`src/rtl/alu_sequencer.sv`:
```
// alu_sequencer: request-side controller for the shared combinational ALU.
//
// Accepts one operation at a time over a valid/ready request channel, decodes the
// 4-bit opcode into the ALU function code {subtract, bool1, bool0, shft, math} and
// drives registered operands into the ALU. It captures the ALU result and zero flag,
// then returns them over a valid/ready response channel.
//
// Ports:
//   clk, rst_n                  clock (rising edge), async active-low reset
//   req_valid/req_ready         request handshake (ready only while idle)
//   req_op, req_x, req_y        opcode and operands
//   req_chain                   substitute the last captured result for req_x
//   alu_a, alu_b, alu_fn        registered ALU inputs
//   alu_r, alu_z                ALU result and zero flag
//   rsp_valid/rsp_ready         response handshake
//   rsp_result, rsp_zero        captured result and zero flag
//   rsp_err                     response belongs to an illegal opcode
//   op_count                    completed legal operations (wrapping)
module alu_sequencer #(
   parameter int unsigned N  = 32,
   parameter int unsigned CW = 16
) (
   input  logic          clk,
   input  logic          rst_n,
   input  logic          req_valid,
   output logic          req_ready,
   input  logic [3:0]    req_op,
   input  logic [N-1:0]  req_x,
   input  logic [N-1:0]  req_y,
   input  logic          req_chain,
   output logic [N-1:0]  alu_a,
   output logic [N-1:0]  alu_b,
   output logic [4:0]    alu_fn,
   input  logic [N-1:0]  alu_r,
   input  logic          alu_z,
   output logic          rsp_valid,
   input  logic          rsp_ready,
   output logic [N-1:0]  rsp_result,
   output logic          rsp_zero,
   output logic          rsp_err,
   output logic [CW-1:0] op_count
);

   typedef enum logic [1:0] {StIdle, StExec, StResp} state_e;

   state_e          state_q, state_d;
   logic [N-1:0]    alu_a_q, alu_a_d;
   logic [N-1:0]    alu_b_q, alu_b_d;
   logic [4:0]      alu_fn_q, alu_fn_d;
   logic [N-1:0]    result_q, result_d;
   logic            zero_q, zero_d;
   logic            err_q, err_d;
   logic [N-1:0]    last_q, last_d;
   logic [CW-1:0]   count_q, count_d;

   logic [4:0]      dec_fn;
   logic            dec_legal;
   logic            dec_shift;
   logic [N-1:0]    x_sel;

   // Opcode decode
   always_comb begin
      dec_fn    = 5'b00000;
      dec_legal = 1'b1;
      dec_shift = 1'b0;
      case (req_op)
         4'd0:    dec_fn = 5'b00001;
         4'd1:    dec_fn = 5'b10001;
         4'd2:    dec_fn = 5'b00000;
         4'd3:    dec_fn = 5'b00100;
         4'd4:    dec_fn = 5'b01000;
         4'd5:    dec_fn = 5'b01100;
         4'd6:    begin dec_fn = 5'b00010; dec_shift = 1'b1; end
         4'd7:    begin dec_fn = 5'b00110; dec_shift = 1'b1; end
         4'd8:    begin dec_fn = 5'b01010; dec_shift = 1'b1; end
         4'd9:    dec_fn = 5'b10111;
         4'd10:   dec_fn = 5'b10011;
         default: dec_legal = 1'b0;
      endcase
   end

   assign x_sel = req_chain ? last_q : req_x;

   always_comb begin
      state_d  = state_q;
      alu_a_d  = alu_a_q;
      alu_b_d  = alu_b_q;
      alu_fn_d = alu_fn_q;
      result_d = result_q;
      zero_d   = zero_q;
      err_d    = err_q;
      last_d   = last_q;
      count_d  = count_q;
      unique case (state_q)
         StIdle: begin
            if (req_valid) begin
               if (dec_legal) begin
                  // The ALU takes the shift amount on A and the data on B.
                  alu_a_d  = dec_shift ? req_y : x_sel;
                  alu_b_d  = dec_shift ? x_sel : req_y;
                  alu_fn_d = dec_fn;
                  state_d  = StExec;
               end else begin
                  result_d = '0;
                  zero_d   = 1'b0;
                  err_d    = 1'b1;
                  state_d  = StResp;
               end
            end
         end
         StExec: begin
            result_d = alu_r;
            zero_d   = alu_z;
            err_d    = 1'b0;
            last_d   = alu_r;
            state_d  = StResp;
         end
         StResp: begin
            if (rsp_ready) begin
               state_d = StIdle;
               if (!err_q) count_d = count_q + CW'(1);
            end
         end
         default: state_d = StIdle;
      endcase
   end

   always_ff @(posedge clk or negedge rst_n) begin
      if (!rst_n) begin
         state_q  <= StIdle;
         alu_a_q  <= '0;
         alu_b_q  <= '0;
         alu_fn_q <= '0;
         result_q <= '0;
         zero_q   <= 1'b0;
         err_q    <= 1'b0;
         last_q   <= '0;
         count_q  <= '0;
      end else begin
         state_q  <= state_d;
         alu_a_q  <= alu_a_d;
         alu_b_q  <= alu_b_d;
         alu_fn_q <= alu_fn_d;
         result_q <= result_d;
         zero_q   <= zero_d;
         err_q    <= err_d;
         last_q   <= last_d;
         count_q  <= count_d;
      end
   end

   assign req_ready  = (state_q == StIdle);
   assign rsp_valid  = (state_q == StResp);
   assign alu_a      = alu_a_q;
   assign alu_b      = alu_b_q;
   assign alu_fn     = alu_fn_q;
   assign rsp_result = result_q;
   assign rsp_zero   = zero_q;
   assign rsp_err    = err_q;
   assign op_count   = count_q;

endmodule

```
`config.mk`:
```
export PLATFORM = ihp-sg13g2
export DESIGN_NAME = alu_sequencer
export DESIGN_NICKNAME = d
export VERILOG_FILES = /design/src/rtl/alu_sequencer.sv
export SDC_FILE = /design/constraint.sdc
export NUM_CORES = 1
export LEC_CHECK = 0
export ABC_AREA = 1
export BUFFER_PORTS_ARGS = -buffer_cell sg13g2_buf_2
export CORE_ASPECT_RATIO = 2
export CORE_UTILIZATION = 52
export CTS_CLUSTER_SIZE = 4
export DETAILED_ROUTE_END_ITERATION = 12
export PLACE_DENSITY = 0.82
export REMOVE_ABC_BUFFERS = 1
export SYNTH_ARGS = -nofsm -noshare
export SYNTH_HDL_FRONTEND = slang
export SYNTH_SLANG_ARGS = --single-unit
```
`constraint.sdc`:
```
create_clock -name clk -period 1.92 [get_ports clk]
set_clock_uncertainty 0.05 [all_clocks]
set_input_delay 0.096 -clock clk [delete_from_list [all_inputs] [get_ports clk]]
set_output_delay 0.096 -clock clk [all_outputs]
set_load 0.01 [all_outputs]
```
[After elaboration in Yosys (flattened, before gate mapping)]
Cells that the tools add are included.
Storage, ports and cells
  register bits: 153
  bits in latches: 0
  memory bits (writable): 0
  ROM bits: 0
  input bits: 106
  output and inout port bits: 121
  logic and storage cells: 54
  memories: 0
Cells by class
  $add $sub $neg: 1
  multipliers: 0
  div/mod/pow operators: 0
  $lt $le $gt $ge: 0
  eq/ne operators: 15
  shift-type cells: 0
  multiplexer cells: 19
  bitwise gates (word level): 1
  reduce and logical (&&, ||, !) cells: 9
Operators by type and width (number)
  $mux 32: 5
  $pmux 32 s2: 1
  $pmux 5 s10: 1
  $add 16x1->16 const B: 1
  $eq 4x3->1 const B: 4
  $eq 4x4->1 const B: 3
  $reduce_or 11->1: 1
  $reduce_and 3->1: 3
  $eq 4x2->1 const B: 2
  $mux 1: 6
  $mux 2: 3
  $pmux 2 s3: 1
  $eq 4x1->1 const B: 1
  $logic_not 4->1: 1
  $ne 2x2->1 const B: 2
  $pmux 1 s2: 2
  $reduce_or 3->1: 1
  $eq 2x1->1 const B: 1
  $eq 2x2->1 const B: 1
  $logic_not 2->1: 1
  $ne 2x1->1 const B: 1
  $reduce_and 2->1: 1
  $reduce_bool 2->1: 1
  $not 1->1: 1

[Logic depth before layout (Yosys ltp)]
Gate-level depths: netlist (run 1).
  depth after elaboration: 6
  mapped depth: 11
  gate-level depth less buffers: 10

[Least setup slack after synthesis (run 1)]
OpenSTA, ideal clock, no wires.
  path type: reg-to-reg
  start point: reg count_q[1], in the netlist op_count[1]
  end point: reg count_q[15], in the netlist op_count[15]
  setup time: 0.123 ns
  arrival: 1.261 ns
  data required time: 1.747 ns
  slack: 0.486 ns
  cell stages (with the launch flop): 9
  path buffers: 0
  period minus slack after synthesis: 1.434 ns
  cells stage by stage: dfrbpq_1 -> nand2_1 -> nor3_1 -> nand4_1 -> nor3_2 -> nand3_1 -> nor3_2 -> nand3_1 -> xnor2_1
On the way
  longest elaborated chain between the ends: 1
Ends and longest elaborated chain
  start: declaration: line 54  | logic [CW-1:0] count_q, count_d;
  start signal: assignment: line 148  | count_q <= count_d;
  $add 16x1->16: line 121  | if (!err_q) count_d = count_q + CW'(1);
No other way between the ends.
A chain may end at the register's enable or synchronous reset.

[Worst setup path in the final report (run 1)]
  start point: in req_op[1]
  end point: reg alu_b_q[12], in the netlist alu_b[12]
On the way
  longest elaborated chain between the ends: 4
  elaborated cells on any way between the ends: 17
  those cells by class: eq/ne: 10; mux: 3; reduce/logical: 4
Ends and longest elaborated chain
  start: declaration: line 27  | input logic [3:0] req_op,
  $eq 4x4->1 (tied with other cells): line 66  | case (req_op)
  $reduce_or 11->1 (no source line) / $reduce_or 3->1 (equally long branches)
  $mux 1: line 66
  $reduce_and 3->1 (no source line) / $mux 32 (equally long branches)
  end signal: assignment: line 142  | alu_b_q <= alu_b_d;
  end: declaration: line 48  | logic [N-1:0] alu_b_q, alu_b_d;
Several ways; a longest one is shown, not always the timed one.

==> summary.md, run 1 <==
| Metric | Value |
|---|---|
| CTS sink count | between 150 and 200 |
| Core ar. | approximately 0.023 sq mm |
| Post-DP HPWL | 23500 um |
| Worst Path Required | 2.12 ns |
| Grt ovf | 0 |
| Final Cell Area | roughly 0.018 sq mm |
| Final setup violation count | 0 |
| Slowest CP cell | dlygate4sd3_1 |
| # rows | 57 |
| Reg clk slew, reported paths | 0.03 ns |
| Reg power frac | 50.6% |
| CP startpoint kind | input port |
| DR vias | 7184 |
| Largest area contributor in the netlist | dfrbpq_1 |
| Number of global-route vias before repair | 6964 |
| H-tree Lvls | 5 |
| Post-Layout Cell Count | 1148 |
| Die Wd | 143.9 um |
| Ratio of cells with drive above 1 in the final layout | a little over a quarter |
| Routed wire length | 34130 um |
| CP Class | in -> reg |
| GRT Overall Usage | 12.60% |
| Slew headroom | a little over four fifths |
| Worst slew pin tran | roughly 0.38 ns |
| Final net count | 1249 |
| Mapped Cells | 722 |
| Critical path cell sequence | dlygate4sd3_1, buf_2, nor2_1, nor2_1, nand2_1, nand3_1, buf_4, inv_2, buf_8, buf_1, o21ai_1, a21oi_1, dlygate4sd3_1, a21o_1 |
| Number of remaining DRC errors | 0 |
| Post-route antenna net violation count | 0 |
| Worst min path class | in -> reg |
| Post-synth top cells | 182 x o21ai_1, 153 x dfrbpq_1, 96 x inv_1 |
| Initial antenna violation count | 0 |
| Post-synthesis sequential area ratio | between 60% and 70% |
| Main flop type after synthesis | dfrbpq_1 |
| Max-slew violations | 0 |
| Fmax | about 0.55 GHz |
| WP data arrival | 2.00 ns |
| Placed cell areas | 0.01485 sq mm |
| Die area | 0.03639 sq mm |
| Longest Clk Path Bufs | 3 |
| Leakage power | 528.7 nW |
| Status | finished with violations |
| Max-Cap Viols | 0 |
| Synth warn | 1 |
| First DRT Iteration DRCs | 636 |
| Largest net degree at the start of global routing | 17 |
| Final hold slack | 0.02005 ns |
| DP Cell Count | around 1000 |
| Skew-Pair Late Insertion Delay | ~0.37 ns |
| Crit-path max FO | 8 |
| VDD IR max | approximately 9.1 mV |
| Post-synthesis cell area | 0.01234 sq mm |
| Port bufs | approximately 230 |
| Power density cells | 741.9 mW/mm^2 |
| Critical Path Max Stage Delay | roughly 0.40 ns |
| Final Hold Viols | 0 |
| RSZ-0062 raised after global routing | no |
| Root buf cell | buf_8 |
| Net Sw Power | 0.003188 W |
| CP Capture Type | flop |
| # diodes | 0 |
| Sw Share | 24.03% |
| Yosys reg bits | roughly 150 |
| Post-DR vias/cell | 6.258 |
| Fin util | 76.52% |
| CTS Buf Count | 49 |
| Combinational share of power | 22.4% |
| Wire per inst | 29.73 um |
| Post-synthesis average cell area | 17.09 sq um |
| First-pass GRT wire length | 51440 um |
| Die Y | between 200 and 300 um |
| Syn-to-layout area delta | 44.93% |
| Clock power share | 27.0% |
| Top cells by area, synth | dfrbpq_1 61%, o21ai_1 13%, a21o_1 5.4% |
| Pre-antenna DRT Iters | 5 |
| Number of max-fanout violations in the final report | 1 |
| Final cycle utilization of the critical path | 93.95% |
| Routability Congestion | 0.5488 |
| Most frequent cell after synthesis | o21ai_1 |
| Num ports | 227 |
| CTS tree | built |
| Yosys cell types | 21 |
| Internal power | roughly 0.010 W |
| Num tapcells | 0 |
| Failing checks | max-fanout violations |
| Min cycle time layout | 1.804 ns |
| Total power | around 0.013 W |
| Initial core utilization | 52.79% |
| Post-synth top area share | between 60% and 70% |
## flip-flops by register name (all words and copies together) (netlist names)
| name | flops |
|---|---|
| alu_fn | 5 |
| last_q | 32 |
| rsp_result | 32 |
| alu_a | 32 |
| rsp_err | 1 |
| state_q | 2 |
| rsp_zero | 1 |
| op_count | 16 |
| alu_b | 32 |
## final cells by class
cell class / count / area [sq um]
repair buffers: 416 / 4333
clock inverters: 7 / 38.10
fillers: 858 / 5489
multi-input cells: 426 / 3977
flip-flops and latches: 153 / 7495
inverters: 97 / 537.1
clock buffers: 49 / 1504
## kinds of logic after synthesis
| group | count (synthesis) | synth area share [%] |
|---|---|---|
| DFF | 153 | 60.74 |
| buffers and inverters | 143 | 7.028 |
| AOI/OAI and AO/OA | 305 | 23.95 |
| and+or+nand+nor | 110 | 6.955 |
| muxes | 1 | 0.1470 |
| xor gates and xnor gates | 10 | 1.176 |
## cells in the final DEF (no fill, tap or decap), drive strengths merged
master	count
buf	375
o21ai	182
dfrbpq	153
inv	104
dlygate4sd3	90
nand2	79
a21oi	71
a21o	52
nor2	13
nand3	6
xnor2	5
xor2	5
nor2b	4
nand4	3
nor3	3
mux2	1
nand2b	1
and2	1
## through the flow
step | setup slack (ns) | setup TNS [ns]
2_1_floorplan | -1.601 | -121.84
5_1_grt | 0.01594 | 0
3_5_place_dp | 0.2989 | 0
3_3_place_gp | 0.3618 | 0
4_1_cts | 0.06730 | 0
6_report | 0.1162 | 0
## metal layers
layer / vias up / track usage (%) / part of all wire [%] / wire, um
Metal5: - / 0 / 0.17 / 57
Metal3: 430 / 15.98 / 38 / 12860
Metal2: 3362 / 34.46 / 54 / 18310
Metal4: 8 / 1.651 / 8.5 / 2899
Metal1: 3384 / - / - / -
## critical path, delay by kind of cell
family | cells | cell delay (ns)
AOI/OAI and AO/OA | 3 | 0.28
buffers and inverters | 7 | 1.34
and+or+nand+nor | 4 | 0.29
## timing repair
item                                    in CTS  in global routing
hold buffers                                90                  0
setup buffers                                0                  1
resized for setup                            0                  3
endpoints found under the setup margin       0                  4
endpoints found under the hold margin      136                  0
## path summary, 6_finish.rpt
check | to | slack, ns | start | depth (start not counted)
max in group asynchronous | alu_a[4] | 0.93 | rst_n | 5
min | alu_a[19] | 0.02 | req_x[19] | 4
min reg2reg | op_count[15] | 0.24 | op_count[15] | 1
max reg2reg | alu_b[12] | 0.20 | state_q[1] | 10
min in group asynchronous | state_q[0] | 0.29 | rst_n | 2
max | alu_b[12] | 0.12 | req_op[1] | 14
## power by group through the flow
stage / sequential [W] / combinational (W) / clock [W]
2_1_floorplan: 0.00684 / 0.00109 / 0
3_3_place_gp: 0.00668 / 0.00266 / 0
3_5_place_dp: 0.00671 / 0.00272 / 0
4_1_cts: 0.00668 / 0.00289 / 0.00357
5_1_grt: 0.00681 / 0.00325 / 0.00373
6_report: 0.00672 / 0.00297 / 0.00358
Power figures use the tool's default switching activity.
==> run 2: changes to the inputs <==
==> constraint.sdc (replaced) <==
create_clock -name clk -period 1.92 [get_ports clk]
set_clock_uncertainty 0.05 [all_clocks]
set_input_delay 0.192 -clock clk [delete_from_list [all_inputs] [get_ports clk]]
set_output_delay 0.192 -clock clk [all_outputs]
set_load 0.01 [all_outputs]
==> run 2 against run 1 <==
Against the previous run:
- the run still ends with max-fanout violations unresolved
- non-clock buffer count down 37
- largest cell class unchanged
- final cell count is 3.2% lower
- clock power about the same
- global-route usage fell by 0.48 points
- routed wire length down 3.0%
- sequential power hardly changed
- maximum frequency is 4.9% higher
- register-to-register slack improved by 0.03 ns
- critical path type unchanged
==> summary.md, run 2 (synthesized netlist as in run 1, its figures left out) <==
| Metric | Value |
|---|---|
| Fin util | 73.54% |
| Slowest CP cell | dlygate4sd3_1 |
| Fmax | ~0.58 GHz |
| VDD IR max | around 11 mV |
| RSZ-0062 raised after global routing | no |
| Reg clk slew, reported paths | 0.02 ns |
| Hold Path Depth | 3 |
| H-tree Lvls | 5 |
| Worst slew pin tran | around 0.29 ns |
| Reg-to-reg endpoint | op_count[15] |
| Leakage power | 546.7 nW |
| Sw Share | about a quarter |
| Power density cells | 765.9 mW/mm^2 |
| Die Y | 252.9 um |
| Largest net degree at the start of global routing | 17 |
| Final Hold Viols | 0 |
| Total power | approximately 0.013 W |
| Number of remaining DRC errors | 0 |
| # resized after CTS | 0 |
| Worst min path class | in -> reg |
| Die Wd | 143.9 um |
| Final cycle utilization of the critical path | 89.55% |
| Routability Congestion | approximately 0.56 |
| Pre-antenna DRT Iters | 4 |
| # diodes | 0 |
| Routed wire length | 33090 um |
| CTS sink count | 153 |
| Number of global-route vias before repair | roughly 6700 |
| Slew headroom | 88.59% |
| Flop-to-flop setup slack | 0.23 ns |
| Crit-path max FO | 5 |
| CP Class | in -> reg |
| Filler cell count | 953 |
| Post-DR vias/cell | 6.185 |
| Num ports | 227 |
| CTS Buf Count | 49 |
| Die area | 0.03639 sq mm |
| Grt ovf | 0 |
| Num tapcells | 0 |
| Wire per inst | 29.78 um |
| Number of max-fanout violations in the final report | 1 |
| Final net count | 1212 |
| Net Sw Power | 0.003163 W |
| Core ar. | about 0.023 sq mm |
| Post-DP HPWL | 23990 um |
| Status | finished with violations |
| Post-route antenna net violation count | 0 |
| Internal power | ~0.010 W |
| Worst reg2reg path depth | 8 |
| Buffers & Inverters on Critical Path | 2 |
| Reg power frac | 51.0% |
| First-pass GRT wire length | 49520 um |
| CTS tree | built |
| CP delay by family, top | simple AND/OR/NAND/NOR gates |
| Post-place setup slack | 0.2289 ns |
| Clock power share | 27.4% |
| Worst Path Required | 2.10 ns |
| Initial antenna violation count | 0 |
| Most frequent cells in the layout | 234 x buf_2, 182 x o21ai_1, 153 x dfrbpq_1, 103 x inv_1, 94 x buf_1 |
| GRT Overall Usage | 12.11% |
| Skew-Pair Late Insertion Delay | 0.37 ns |
| # rows | 57 |
| Failing checks | max-fanout violations |
| Post-CTS setup buffers | 0 |
| DR vias | 6871 |
| Crit path launch | rsp_ready |
| Setup ws final | approximately 0.20 ns |
| Min cycle time layout | 1.719 ns |
| Cts hold-fix bufs | 48 |
| CP startpoint kind | input port |
| Final setup violation count | 0 |
| Syn-to-layout area delta | 39.30% |
| Critical Path Max Stage Delay | 0.36 ns |
| Initial core utilization | a little over half |
| Critical path cell sequence | dlygate4sd3_1, buf_2, nand2_1, nor2_2, nand4_1, nor3_2, nand3_1, nor3_2, nand3_1, xnor2_1 |
| Max-Cap Viols | 0 |
| Combinational share of power | 21.7% |
| WP data arrival | 1.90 ns |
| CP Capture Type | flop |
| Longest Clk Path Bufs | 3 |
| Most common cell after layout, fill and taps aside | buf_2 |
| Hold endpoint | alu_b[6] |
| FF-to-FF Start | state_q[1] |
| Max-slew violations | 0 |
| Root buf cell | buf_8 |
| First DRT Iteration DRCs | 539 |
| Port bufs | 226 |
| Hold Startpoint | req_y[6] |
| Ratio of cells with drive above 1 in the final layout | around a quarter |
run 2: cell count changes in the layout (fill, tap and decap cells not counted), sizes merged:
cell / change
dlygate4sd3: -42
buf: +5
run 2: tightest hold or removal path: cells and delay by family:
| kind | cells | cell delay, ns |
|---|---|---|
| AOI/OAI and AO/OA | 2 | 0.12 |
| buffers and inverters | 1 | 0.06 |
run 2: final cells by class:
cell class              count  area, sq um  area share (%)
flip-flops and latches    153         7495           43.60
multi-input cells         426         3977           23.14
repair buffers            379         3642           21.18
clock buffers              49         1504           8.750
inverters                  97        533.4           3.103
clock inverters             7        38.10          0.2217
run 2: metrics by stage:
step	cells	setup TNS (ns)	area [sq um]	hold WS, ns
floorplan	676	-121.93	12010	0.2232
global placement	1007	0	14860	0.2254
detailed placement	1007	0	14860	0.2315
CTS	1111	0	17190	0.002270
global route	1111	0	17190	0.01733
finish	1111	0	17190	0.02364
run 2: how the worst max path moves through the flow:
stage	cells past startpoint	slack [ns]	endpoint
floorplan	8	-1.60	alu_b[10]
global placement	10	0.32	op_count[14]
detailed placement	9	0.23	op_count[15]
CTS	8	0.23	op_count[15]
global route	9	0.006	op_count[14]
finish	10	0.20	op_count[15]
run 2: metal layers:
metal   global-route usage (%)  wire [um]  vias up
Metal2                   33.34      18290     3232
Metal4                  0.6870       2059        0
Metal3                   15.95      12750      321
Metal5                       0          0        -
Metal1                       -          -     3318
run 2: power by group through the flow:
stage	Combinational, W	Clock [W]	Sequential, W
after global placement	0.00265	0	0.00668
after global routing	0.00313	0.00376	0.00680
after detailed placement	0.00272	0	0.00671
final	0.00285	0.00360	0.00671
after CTS	0.00281	0.00359	0.00669
after floorplan	0.00109	0	0.00684
==> run 3: changes to the inputs <==
--- a/config.mk
+++ b/config.mk
@@ -11,7 +11,7 @@
 export CORE_UTILIZATION = 52
 export CTS_CLUSTER_SIZE = 4
 export DETAILED_ROUTE_END_ITERATION = 12
-export PLACE_DENSITY = 0.82
+export PLACE_DENSITY = 0.88
 export REMOVE_ABC_BUFFERS = 1
 export SYNTH_ARGS = -nofsm -noshare
 export SYNTH_HDL_FRONTEND = slang
==> run 3 against run 2 <==
Against the previous run:
- the run still ends with max-fanout violations unresolved
- non-clock buffer count fell by 1
- clock power about the same
- flip-flop and latch count did not move
- critical path type unchanged
==> summary.md, run 3 (synthesized netlist as in run 1, its figures left out) <==
| Metric | Value |
|---|---|
| Initial core utilization | 52.79% |
| WP data arrival | 1.88 ns |
| Routed wire length | around 34000 um |
| CP startpoint kind | input port |
| CP Capture Type | flop |
| Skew-Pair Late Insertion Delay | around 0.37 ns |
| CTS tree | built |
| Failing checks | max-fanout violations |
| # rows | 57 |
| DR vias | slightly below 7000 |
| CTS sink count | around 150 |
| Post-DP HPWL | 23870 um |
| First DRT Iteration DRCs | 716 |
| Wire per inst | 30.58 um |
| Net Sw Power | 0.003226 W |
| Filler cell count | 925 |
| CTS Buf Count | 49 |
| Number of max-fanout violations in the final report | 1 |
| Number of global-route vias before repair | 6650 |
| Total power | 0.01322 W |
| Die Y | approximately 250 um |
| Status | finished with violations |
| Area of the multi-input gates | 0.003977 sq mm |
| CP Class | in -> reg |
| Pre-antenna DRT Iters | 5 |
| Min cycle time layout | 1.694 ns |
| Reg clk slew, reported paths | 0.03 ns |
| Ratio of cells with drive above 1 in the final layout | 26.31% |
| Crit-path max FO | 5 |
| Worst slew pin tran | 0.4711 ns |
| Core ar. | between 0.02 and 0.025 sq mm |
| Fmax | roughly 0.6 GHz |
| Final Hold Viols | 0 |
| Sw Share | 24.39% |
| Setup_tns | 0 ns |
| Final cycle utilization of the critical path | 88.22% |
| Reg power frac | 50.7% |
| RSZ-0062 raised after global routing | no |
| Power density cells | 771.0 mW/mm^2 |
| Most common cell after layout, fill and taps aside | buf_2 |
| Largest net degree at the start of global routing | 17 |
| Num ports | 227 |
| Port bufs | 226 |
| First-pass GRT wire length | 50450 um |
| Die area | about 0.036 sq mm |
| Slew headroom | 81.21% |
| H-tree Lvls | 5 |
| Grt ovf | 0 |
| Post-route antenna net violation count | 0 |
| Max-Cap Viols | 0 |
| Longest Clk Path Bufs | 3 |
| Register area | 0.007495 sq mm |
| Post-DR vias/cell | 6.209 |
| # diodes | 0 |
| Num tapcells | 0 |
| Most frequent cells in the layout | 236 x buf_2, 182 x o21ai_1, 153 x dfrbpq_1, 103 x inv_1, 95 x buf_1 |
| GRT Overall Usage | 12.43% |
| VDD IR max | 16.49 mV |
| Worst min path class | in -> reg |
| Combinational share of power | 21.8% |
| Leakage power | 551.1 nW |
| Clock power share | 27.4% |
| Worst Path Required | ~2.1 ns |
| Die Wd | 143.9 um |
| Max-slew violations | 0 |
| Internal power | 0.009998 W |
| Initial antenna violation count | 0 |
| Root buf cell | buf_8 |
| Final setup violation count | 0 |
| Syn-to-layout area delta | 38.99% |
| Routability Congestion | 0.5574 |
| Final net count | 1211 |
| Number of remaining DRC errors | 0 |
run 3: cell types whose count changed in the layout (fill, tap and decap cells not counted):
cell and change:
dlygate4sd3_1 -3, buf_2 +2, buf_4 -1, buf_1 +1
run 3: worst paths after layout:
kind | cells past startpoint | to | start | slack [ns]
worst max-delay path | 10 | op_count[13] | rsp_ready | 0.23
worst min-delay path | 3 | rsp_err | req_valid | 0.01
worst max register to register | 8 | op_count[13] | state_q[1] | 0.24
worst min register to register | 1 | op_count[3] | op_count[3] | 0.24
max in group asynchronous | 4 | alu_fn[4] | rst_n | 1.11
min in group asynchronous | 2 | op_count[6] | rst_n | 0.21
run 3: through the flow:
step	hold WS (ns)	instances	area, sq um	worst slack [ns]	util, %
final	0.009788	1110	17150	0.2262	73.38
after global routing	0.008304	1110	17150	0.04977	73.38
after CTS	0.0004814	1107	17130	0.2507	73.29
after detailed placement	0.2358	1006	14850	0.2461	63.55
after global placement	0.2280	1006	14850	0.3243	63.55
after floorplan	0.2232	676	12010	-1.602	-
run 3: what timing repair did:
item | CTS | global route
setup buffers | 0 | 3
resized for setup | 0 | 0
hold endpoints to repair | 78 | 0
setup endpoints to repair | 0 | 2
hold buffers | 45 | 0
run 3: area by class of cell:
type	instances	area share (%)
clock inverter	7	0.2222
multi-input combinational	426	23.19
timing repair buffer	378	21.01
sequential	153	43.70
clock buffer	49	8.770
inverter	97	3.110
run 3: power by group through the flow:
stage / Clock (W) / Sequential (W) / Combinational [W]
after global routing: 0.00377 / 0.00679 / 0.00316
after floorplan: 0 / 0.00684 / 0.00109
final: 0.00363 / 0.00671 / 0.00289
after detailed placement: 0 / 0.00671 / 0.00273
after global placement: 0 / 0.00666 / 0.00265
after CTS: 0.00361 / 0.00669 / 0.00285
run 3: metal layers:
layer	global-route usage, %	wire (um)	vias to the layer above
Metal1	-	-	3296
Metal2	33.67	18010	3194
Metal3	16.32	13060	400
Metal4	1.278	2872	2
Metal5	0	9	-
run 3: worst max-delay path, cell delays in order:
cell and delay [ns]:
dlygate4sd3_1 0.35, buf_2 0.08, nand2_1 0.06, nor2_2 0.10, nand4_1 0.22, nor3_2 0.18
nand3_1 0.21, nor3_2 0.20, nand2_1 0.14, xnor2_1 0.13
